[src/rtl/snake_input_ctrl.sv]
// Snake game player-input front end: synchronizes and debounces five buttons,
// turns debounced presses into a direction code and a start pulse.
module snake_input_ctrl #(
  parameter int DEBOUNCE_CYCLES = 16
) (
  input  logic       clk,
  input  logic       reset,
  input  logic       btn_up,
  input  logic       btn_down,
  input  logic       btn_left,
  input  logic       btn_right,
  input  logic       btn_start,
  input  logic [1:0] game_state,
  output logic [1:0] direction,
  output logic       start,
  output logic       dir_reject
);

  localparam int unsigned NB = 5;
  localparam int unsigned CW = $clog2(DEBOUNCE_CYCLES + 1);
  localparam logic [CW-1:0] LAST = CW'(DEBOUNCE_CYCLES - 1);

  localparam int unsigned B_UP    = 0;
  localparam int unsigned B_DOWN  = 1;
  localparam int unsigned B_LEFT  = 2;
  localparam int unsigned B_RIGHT = 3;
  localparam int unsigned B_START = 4;

  typedef enum logic [1:0] {
    GS_IDLE    = 2'b00,
    GS_PLAYING = 2'b01,
    GS_OVER    = 2'b10,
    GS_RSVD    = 2'b11
  } game_state_t;

  typedef enum logic [1:0] {
    DIR_UP    = 2'b00,
    DIR_DOWN  = 2'b01,
    DIR_LEFT  = 2'b10,
    DIR_RIGHT = 2'b11
  } dir_t;

  logic [NB-1:0] raw;
  logic [NB-1:0] s1;
  logic [NB-1:0] s2;
  logic [NB-1:0] stable;
  logic [CW-1:0] cnt [NB];
  logic [NB-1:0] press;

  dir_t        dir_q;
  dir_t        dir_next;
  dir_t        cand;
  logic        cand_valid;
  logic        start_next;
  logic        rej_next;
  logic        playing;
  logic [1:0]  cand_bits;
  logic [1:0]  cur_bits;
  game_state_t gs;

  assign raw = {btn_start, btn_right, btn_left, btn_down, btn_up};
  assign gs  = game_state_t'(game_state);

  always_ff @(posedge clk) begin
    if (reset) begin
      s1     <= '0;
      s2     <= '0;
      stable <= '0;
      for (int unsigned i = 0; i < NB; i++) cnt[i] <= '0;
    end else begin
      s1 <= raw;
      s2 <= s1;
      for (int unsigned i = 0; i < NB; i++) begin
        if (s2[i] == stable[i]) begin
          cnt[i] <= '0;
        end else if (cnt[i] == LAST) begin
          stable[i] <= s2[i];
          cnt[i]    <= '0;
        end else begin
          cnt[i] <= cnt[i] + 1'b1;
        end
      end
    end
  end

  // Press is decoded from the same condition that flips stable 0->1, so the
  // registered outputs land on the very edge stable rises.
  always_comb begin
    for (int unsigned i = 0; i < NB; i++)
      press[i] = s2[i] & ~stable[i] & (cnt[i] == LAST);
  end

  always_comb begin
    cand       = dir_q;
    cand_valid = 1'b0;
    if (press[B_UP]) begin
      cand = DIR_UP;    cand_valid = 1'b1;
    end else if (press[B_DOWN]) begin
      cand = DIR_DOWN;  cand_valid = 1'b1;
    end else if (press[B_LEFT]) begin
      cand = DIR_LEFT;  cand_valid = 1'b1;
    end else if (press[B_RIGHT]) begin
      cand = DIR_RIGHT; cand_valid = 1'b1;
    end
  end

  always_comb begin
    dir_next   = dir_q;
    start_next = 1'b0;
    rej_next   = 1'b0;
    playing    = (gs == GS_PLAYING);
    cand_bits  = cand;
    cur_bits   = dir_q;
    if (press[B_START] && !playing) begin
      start_next = 1'b1;
      dir_next   = DIR_RIGHT;
    end else if (playing && cand_valid && (cand != dir_q)) begin
      if ((cand_bits[1] == cur_bits[1]) && (cand_bits[0] != cur_bits[0]))
        rej_next = 1'b1;
      else
        dir_next = cand;
    end
  end

  always_ff @(posedge clk) begin
    if (reset) begin
      dir_q      <= DIR_RIGHT;
      start      <= 1'b0;
      dir_reject <= 1'b0;
    end else begin
      dir_q      <= dir_next;
      start      <= start_next;
      dir_reject <= rej_next;
    end
  end

  assign direction = dir_q;

endmodule

[config.mk]
export PLATFORM = ihp-sg13g2
export DESIGN_NAME = snake_input_ctrl
export DESIGN_NICKNAME = d
export VERILOG_FILES = /design/src/rtl/snake_input_ctrl.sv
export SDC_FILE = /design/constraint.sdc
export NUM_CORES = 1
export LEC_CHECK = 0
export CAP_MARGIN = 20
export CORE_MARGIN = 35
export CORE_UTILIZATION = 30
export DETAILED_ROUTE_END_ITERATION = 10
export DONT_BUFFER_PORTS = 1
export GPL_TIMING_DRIVEN = 0
export HOLD_SLACK_MARGIN = 0.15
export PLACE_DENSITY = 0.47
export SYNTH_ARGS = -nofsm -noshare
export SYNTH_HDL_FRONTEND = slang
export SYNTH_SLANG_ARGS = --single-unit
[constraint.sdc]
create_clock -name clk -period 1.2 [get_ports clk]
set_clock_uncertainty 0.1 [all_clocks]
set_input_delay 0.12 -clock clk [delete_from_list [all_inputs] [get_ports clk]]
set_output_delay 0.12 -clock clk [all_outputs]
set_load 0.005 [all_outputs]
==> run_results.csv, run 1 <==
group,metric,value,unit
run_status,status,"finished with violations",
run_status,violations,"negative setup slack",
sta,tightestPinTransition,0.221,ns
synthesis,synthSimpleGateAreaFrac,22.7,%
global_routing,overflow,0,
sta,drv_fanout,0,
route,wirelength_metal2,2390,um
finish,layout_common_cells,"44 x tiehi, 39 x dfrbpq_1, 25 x nor2_1",
route,wl_per_cell,17.9,um
finish,multi_input_area,1280,sq um
sta,fmax,0.769,GHz
floorplan,fp-row-count,27,
global_routing,antenna_found_initial,0,
synthesis,yosysWarnings,1,
min_path,hp-start,"s1[4]",
route,wl_metal4,11,um
pwr,p_per_area,636,nW/um^2
pwr,ir_drop,0.00495,V
route,drc,0,
clock_network,cts-root-buf,"buf_4",
sta,fin_ws,-0.101,ns
min_path,min_delay_path_depth,1,
setup_path,r2r_slack,-0.10,ns
finish,final_common_cell,"tiehi",
flow_run,drv_cap,0,
synthesis,yosysTopAreaCell,"dfrbpq_1",
synthesis,avgSynthCellArea,19.5,sq um
finish,fill_cells,695,
route,firstDrtPassIters,3,
route,wl_metal3,2190,um
placed_design,placed_cells,224,
route,dr.first_iter.drc_count,33,
global_routing,grt_max_degree,9,
setup_path,ff2ff_path_depth,5,
finish,final_util,38.5,%
placed_design,hpwl,3290,um
clock_network,htree_levels,3,
sta,maxSlewViolCount,0,
route,antenna_left,0,
setup_path,cp_max_fo,3,
synthesis,seq_area_frac_synth,62.2,%
finish,area_growth,21.3,%
synthesis,synth_comb_area_leader,"simple AND/OR/NAND/NOR gates",
synthesis,synthXorXnorAreaFrac,7.54,%
clock_network,cts_tree,"done",
sta,min_period_over_period,108,%
finish,drive_gt1_share,9.34,%
pwr,leakage,432,nW
synthesis,synth.cell_area,3470,sq um
clock_network,clk_latency,0.23,ns
clock_network,cts.reportedPaths.clkPinSlew,0.04,ns
floorplan,fp.dieArea,31500,sq um
global_routing,grt_first_pass_wirelength,7470,um
finish,seq_area,2160,sq um
finish,stdcell_count,257,
setup_path,startpoint,"cnt[2][1]",
min_path,hold_class,"flip-flop to flip-flop",
setup_path,critPathArrivalTime,1.31,ns
setup_path,r2r-end,"direction[0]",
setup_path,crit_path_start_kind,"flip-flop",
floorplan,ioPinCount,13,
min_path,hold_end,"s2[4]",
clock_network,clkSinkCount,44,
finish,n_antenna_cell,0,
setup_path,critPathRequiredTime,1.21,ns
synthesis,synth-compound-area-share,5.81,%
synthesis,syn-instance-count,178,
synthesis,yosysUniqueCellTypes,28,
floorplan,n_tap_cell,0,
sta,relSlewSlack,91.2,%
sta,final.min_clock_period,1.30,ns
sta,finalHoldViolations,0,
route,avgViaCountPerCell,4.92,
clock_network,cts_buffers,9,
setup_path,cp-end-kind,"flip-flop",
floorplan,die_h,178,um
floorplan,start_util,31.7,%
global_routing,grt_pass1_vias,1319,
route,drt-total-wl,4600,um
sta,timing.hold.ws,0.161,ns
floorplan,die_w,178,um
sta,rsz0062_at_grt,"yes",
finish,final_nets,264,
placed_design,portBuffers,0,
synthesis,yosys.area.top_type_share,62.2,%
placed_design,gp_congestion,0.483,
setup_path,reg2reg_from,"cnt[2][1]",
synthesis,ys_ff_latch,44,
route,vias,1265,
sta,finalSetupViolCount,2,
synthesis,synth.mux.area_fraction,0.523,%
synthesis,ys_top_cells_by_area,"dfrbpq_1 62%, nor2_1 5.4%, xor2_1 5.4%",
floorplan,core_area,10900,sq um
pwr,finalPower,2.68,mW
setup_path,path_class,"flip-flop to flip-flop",
global_routing,grtUsageTotal,2.17,%
clock_network,clockBufferDepth,2,
==> sequential cells by signal, indices dropped and copies added, names as in the netlist <==
name / count
s1: 5
s2: 5
dir_reject: 1
direction: 2
cnt: 25
start: 1
stable: 5
==> metrics by stage <==
stage / worst slack (ns) / instance area, sq um / setup TNS, ns
6_report: -0.101 / 4210 / -0.186
5_1_grt: -0.205 / 4210 / -0.373
4_1_cts: -0.122 / 4160 / -0.835
3_5_place_dp: -0.210 / 3800 / -0.445
3_3_place_gp: -0.195 / 3780 / -0.387
2_1_floorplan: -0.00317 / 3780 / -0.00317
==> worst max-delay path by stage <==
stage                         to  slack [ns]  cells past startpoint
detailed placement  direction[0]       -0.21                      5
CTS                 direction[0]       -0.12                      5
global placement    direction[0]       -0.19                      5
finish              direction[0]       -0.10                      5
floorplan           direction[0]      -0.003                      5
global route          dir_reject       -0.21                      5
==> kinds of logic after synthesis <==
group / count (synthesis)
mux: 1
simple gates: 88
flops: 44
compound gates: 20
buf+inv: 6
other cells: 1
xor+xnor: 18
==> power breakdown <==
| part | internal, mW | total [mW] | switching [mW] |
|---|---|---|---|
| clock | 0.285 | 0.607 | 0.322 |
| combinational | 0.0331 | 0.0708 | 0.0376 |
| sequential | 1.99 | 2.00 | 0.00677 |
| total | 2.31 | 2.68 | 0.366 |
==> layout make-up <==
type | count | area share [%]
tie | 44 | 7.59
buffer | 2 | 0.345
clock inverter | 4 | 0.517
clock buffer | 9 | 3.10
multi-input combinational | 127 | 30.5
inverter | 4 | 0.517
sequential | 44 | 51.4
timing repair buffer | 23 | 5.99
==> routing by layer <==
layer   up-vias  part of all wire [%]  GRT usage [%]
Metal1      752                     -              -
Metal2      511                    52           4.73
Metal3        2                    48           4.02
Metal4        0                  0.24              0
Metal5        -                     0              0
==> cells in the mapped netlist, drive strengths merged <==
cell type / count
dfrbpq: 44
nor2: 26
nand2: 17
nor2b: 14
xor2: 13
o21ai: 9
a21oi: 6
nand2b: 5
nand3: 5
nand4: 5
xnor2: 5
inv: 4
or3: 4
and2: 3
and4: 3
a21o: 2
a221oi: 2
buf: 2
nor3: 2
nor4: 2
a22oi: 1
mux2: 1
nand3b: 1
or4: 1
tiehi: 1
==> what timing repair did <==
item / in CTS / in global routing
pin swaps: 8 / 7
hold buffers: 8 / 0
setup buffers: 9 / 3
endpoints found under the hold margin: 12 / 0
setup endpoints to repair: 3 / 21
gates resized for setup: 4 / 6
==> critical path, stage by stage, from the launching register on <==
cell	delay (ns)
dfrbpq_2	0.19
nand4_1	0.15
or4_1	0.25
a221oi_1	0.22
a22oi_1	0.13
mux2_1	0.15
Power figures use the tool's default switching activity.
==> inputs of run 2 (changes only) <==
Settings changed: SKIP_CTS_REPAIR_TIMING set to 1.
==> run 2 against run 1 <==
  * The run still ends with negative setup slack unresolved
  * Non-clock buffer count fell by 1
  * Critical endpoint unchanged
  * Sequential share of layout area rose by 0.40 points
  * Register-to-register slack got worse by 0.04 ns
  * Routed wire length fell by 1.1%
  * Setup slack got worse by 0.038 ns
  * Global-route usage fell by 0.065 points
  * Worst hold slack got worse by 0.12 ns
  * Highest routed layer unchanged
  * Maximum frequency fell by 2.8%
  * Clock-buffer cell count did not move
  * Critical path type unchanged
==> run_results.csv, run 2 (same netlist as run 1, synthesis figures left out) <==
group,metric,value,unit
route,antenna_left,0,
global_routing,grtUsageTotal,2.11,%
finish,largest_reg_flops,25,
finish,fill_cells,693,
sta,final.min_clock_period,1.34,ns
clock_network,htree_levels,3,
sta,tightestPinTransition,0.279,ns
placed_design,placed_cells,224,
route,wl_per_cell,17.8,um
setup_path,critPathArrivalTime,1.35,ns
sta,fin_tns_setup,-0.399,ns
sta,maxSlewViolCount,0,
pwr,power.switching,0.365,mW
clock_network,cts-root-buf,"buf_4",
finish,stdcell_count,256,
setup_path,ff2ff_path_depth,6,
clock_network,clk_latency,0.23,ns
sta,fin_ws,-0.139,ns
pwr,p_int,2.31,mW
route,wl_metal4,16,um
setup_path,r2r_slack,-0.14,ns
route,dr.first_iter.drc_count,19,
global_routing,antenna_found_initial,0,
placed_design,portBuffers,0,
route,wl_metal3,2190,um
clock_network,cts.reportedPaths.clkPinSlew,0.04,ns
global_routing,overflow,0,
floorplan,fp.dieArea,31500,sq um
floorplan,die_h,178,um
setup_path,cp-end-kind,"flip-flop",
setup_path,crit_path_start_kind,"flip-flop",
setup_path,reg2reg_from,"cnt[2][0]",
floorplan,core_area,10900,sq um
finish,final_nets,263,
flow_run,drv_cap,0,
global_routing,grt_max_degree,9,
pwr,pwr-share-seq,74.8,%
pwr,finalPower,2.67,mW
finish,layout_common_cells,"44 x tiehi, 38 x dfrbpq_1, 26 x nor2_1",
finish,drive_gt1_share,8.59,%
setup_path,cp_max_fo,4,
global_routing,grt_pass1_vias,1241,
floorplan,start_util,31.7,%
clock_network,clkSinkCount,44,
pwr,ir_drop,0.00497,V
setup_path,critPathRequiredTime,1.21,ns
clock_network,cts_tree,"done",
floorplan,fp-row-count,27,
clock_network,clockBufferDepth,2,
floorplan,n_tap_cell,0,
route,avgViaCountPerCell,4.94,
setup_path,cp-endpoint,"direction[0]",
placed_design,gp_congestion,0.483,
sta,fmax,0.747,GHz
finish,area_growth,20.5,%
floorplan,die_w,178,um
pwr,p_per_area,639,nW/um^2
finish,top_register,"cnt",
setup_path,startpoint,"cnt[2][0]",
pwr,switching_share,13.7,%
setup_path,path_class,"flip-flop to flip-flop",
global_routing,grt_first_pass_wirelength,7160,um
min_path,hold_class,"input port to flip-flop",
setup_path,r2r-end,"direction[0]",
clock_network,cts_buffers,9,
min_path,hp-start,"game_state[0]",
route,drt-total-wl,4550,um
placed_design,hpwl,3290,um
run_status,status,"finished with violations",
route,drc,0,
floorplan,ioPinCount,13,
route,firstDrtPassIters,4,
sta,drv_fanout,0,
pwr,clkPwrFrac,22.7,%
route,vias,1265,
finish,n_antenna_cell,0,
finish,final_common_cell,"tiehi",
sta,timing.hold.ws,0.0382,ns
pwr,combPwrFrac,2.5,%
pwr,leakage,434,nW
sta,relSlewSlack,88.9,%
sta,finalSetupViolCount,7,
run_status,violations,"negative setup slack",
sta,rsz0062_at_grt,"yes",
sta,min_period_over_period,112,%
route,wirelength_metal2,2350,um
sta,finalHoldViolations,0,
## run 2: final cells by class
| cell class | count | area, sq um | area share, % |
|---|---|---|---|
| plain buffers | 2 | 14.5 | 0.347 |
| clock buffers | 9 | 131 | 3.13 |
| clock inverters | 4 | 21.8 | 0.521 |
| inverters | 4 | 21.8 | 0.521 |
| multi-input cells | 127 | 1280 | 30.5 |
| flip-flops and latches | 44 | 2170 | 51.8 |
| tie cells | 44 | 319 | 7.64 |
| repair buffers | 22 | 229 | 5.47 |
## run 2: how the worst min path moves through the flow
stage	to	cells past startpoint
detailed placement	s1[0]	1
finish	dir_reject	3
global route	dir_reject	3
global placement	s1[1]	1
CTS	s1[4]	1
floorplan	s1[0]	1
## run 2: worst max-delay path, stage by stage (launching register included)
cell and delay (ns):
dfrbpq_2 0.20, nand4_1 0.11, buf_2 0.11, or4_1 0.21, a221oi_1 0.21, a22oi_1 0.13
mux2_1 0.15
## run 2: power groups by stage
| stage | Combinational (mW) | Sequential [mW] | Clock, mW |
|---|---|---|---|
| after floorplan | 0.0421 | 2.02 | 0 |
| after global placement | 0.0499 | 2.02 | 0 |
| after detailed placement | 0.0522 | 2.02 | 0 |
| after CTS | 0.0523 | 1.99 | 0.644 |
| after global routing | 0.0759 | 1.99 | 0.704 |
| final | 0.0665 | 2.00 | 0.608 |
## run 2: per-stage QoR
stage                     worst slack, ns  utilization (%)  area [sq um]
after floorplan                  -0.00317                -          3780
after global placement             -0.195             34.6          3780
after detailed placement           -0.210             34.8          3800
after CTS                          -0.224             36.2          3950
after global routing               -0.227             38.2          4180
final                              -0.139             38.2          4180
## run 2: per-layer routing
metal	GRT usage, %	part of all wire [%]
Metal2	4.46	52
Metal4	0	0.35
Metal5	0	0
Metal3	4.00	48
==> inputs of run 3 (changes only) <==
Settings changed: CORE_MARGIN 35 to 18.
==> run 3 against run 2 <==
  * The flow still finishes with violations (negative setup slack)
  * Largest cell class unchanged
  * Combinational power rose by 11%
  * Critical endpoint is now dir_reject
  * First-iteration DRC count rose by 140%
  * Critical path type unchanged
  * Final cell count rose by 7.0%
==> run_results.csv, run 3 (same netlist as run 1, synthesis figures left out) <==
group,metric,value,unit
setup_path,path_cells,"nand4_1 -> buf_2 -> or4_1 -> buf_1 -> o21ai_1 -> nand2_1 -> a221oi_1",
setup_path,critPathArrivalTime,1.34,ns
placed_design,gp_congestion,0.467,
clock_network,clkSinkCount,44,
setup_path,max_stage_delay,0.24,ns
placed_design,hpwl,3150,um
clock_network,cts_buffers,9,
setup_path,cp_max_fo,4,
finish,layout_common_cells,"44 x tiehi, 37 x dfrbpq_1, 29 x buf_1",
sta,min_period_over_period,112,%
setup_path,cp-end-kind,"flip-flop",
global_routing,grt_max_degree,9,
sta,drv_fanout,0,
route,drc,0,
global_routing,grt_pass1_vias,1226,
global_routing,overflow,0,
clock_network,clk_latency,0.23,ns
clock_network,htree_levels,3,
route,dr.first_iter.drc_count,46,
setup_path,crit_path_start_kind,"flip-flop",
finish,top_register,"cnt",
pwr,p_per_area,618,nW/um^2
global_routing,grtUsageTotal,3.25,%
floorplan,n_tap_cell,0,
finish,n_antenna_cell,0,
min_path,hold_class,"input port to flip-flop",
setup_path,path_class,"flip-flop to flip-flop",
sta,maxSlewViolCount,0,
finish,final_nets,281,
placed_design,portBuffers,0,
route,drt-total-wl,4850,um
route,wl_per_cell,17.7,um
floorplan,die_w,144,um
finish,largest_reg_flops,25,
sta,finalHoldViolations,0,
finish,stdcell_count,274,
finish,final_common_cell,"tiehi",
run_status,violations,"negative setup slack",
run_status,status,"finished with violations",
finish,drive_gt1_share,9.12,%
sta,finalSetupViolCount,3,
route,avgViaCountPerCell,4.89,
route,vias,1341,
setup_path,critPathRequiredTime,1.19,ns
sta,fmax,0.741,GHz
clock_network,clockBufferDepth,2,
flow_run,drv_cap,0,
clock_network,cts-root-buf,"buf_4",
clock_network,cts_tree,"done",
global_routing,grt_first_pass_wirelength,7070,um
finish,area_growth,25.1,%
placed_design,dpl_worst_slack,-0.189,ns
sta,tightestPinTransition,0.238,ns
floorplan,fp.dieArea,20600,sq um
floorplan,core_area,11300,sq um
setup_path,cp_slowest_cell,"or4_1",
clock_network,cts.reportedPaths.clkPinSlew,0.05,ns
global_routing,antenna_found_initial,0,
sta,relSlewSlack,90.5,%
floorplan,fp-row-count,28,
sta,final.min_clock_period,1.35,ns
pwr,leakage,451,nW
floorplan,die_h,144,um
route,antenna_left,0,
placed_design,placed_cells,224,
route,firstDrtPassIters,4,
sta,fin_ws,-0.150,ns
floorplan,ioPinCount,13,
sta,rsz0062_at_grt,"yes",
floorplan,start_util,30.6,%
pwr,ir_drop,0.00279,V
## run 3: report_power, final
part / switching (mW) / total, mW / internal (mW)
registers: 0.00704 / 2.00 / 1.99
logic: 0.0391 / 0.0739 / 0.0348
clock network: 0.324 / 0.609 / 0.285
## run 3: final cells by class
class                           instances  area, sq um
Fill cell                             723         6990
Sequential cell                        44         2170
Multi-Input combinational cell        127         1280
Timing Repair Buffer                   40          379
Tie cell                               44          319
Clock buffer                            9          131
Clock inverter                          4         21.8
Inverter                                4         21.8
Buffer                                  2         14.5
## run 3: metrics by stage
step / setup TNS [ns] / utilization [%] / hold slack, ns / total power [mW] / cell area, sq um
after detailed placement: -0.371 / 33.6 / 0.112 / 2.07 / 3800
after CTS: -0.437 / 34.9 / -0.138 / 2.69 / 3950
after floorplan: -0.00317 / - / 0.110 / 2.06 / 3780
final: -0.350 / 38.3 / 0.152 / 2.68 / 4340
after global placement: -0.391 / 33.4 / 0.112 / 2.07 / 3780
after global routing: -0.575 / 38.3 / 0.171 / 2.79 / 4340
## run 3: path summary, 6_finish.rpt
check	from	to	slack (ns)	cells after the start
worst max-delay path	cnt[2][0]	dir_reject	-0.15	7
worst min-delay path	game_state[1]	start	0.15	3
worst max register to register	cnt[2][0]	dir_reject	-0.15	7
worst min register to register	s1[4]	s2[4]	0.16	1
## run 3: per-layer routing
layer	share of wire [%]	vias to the layer above	GRT usage (%)	routed length, um
Metal3	45	14	5.52	2160
Metal2	54	547	7.70	2610
Metal5	0	-	0	0
Metal1	-	780	-	-
Metal4	1.5	0	0	74
## run 3: critical path, delay by kind of cell (launching register included)
kind	cells	cell delay (ns)
AND/OR/NAND/NOR	3	0.42
AO/OA/AOI/OAI	2	0.29
buffers and inverters	2	0.21
flip-flops	1	0.20
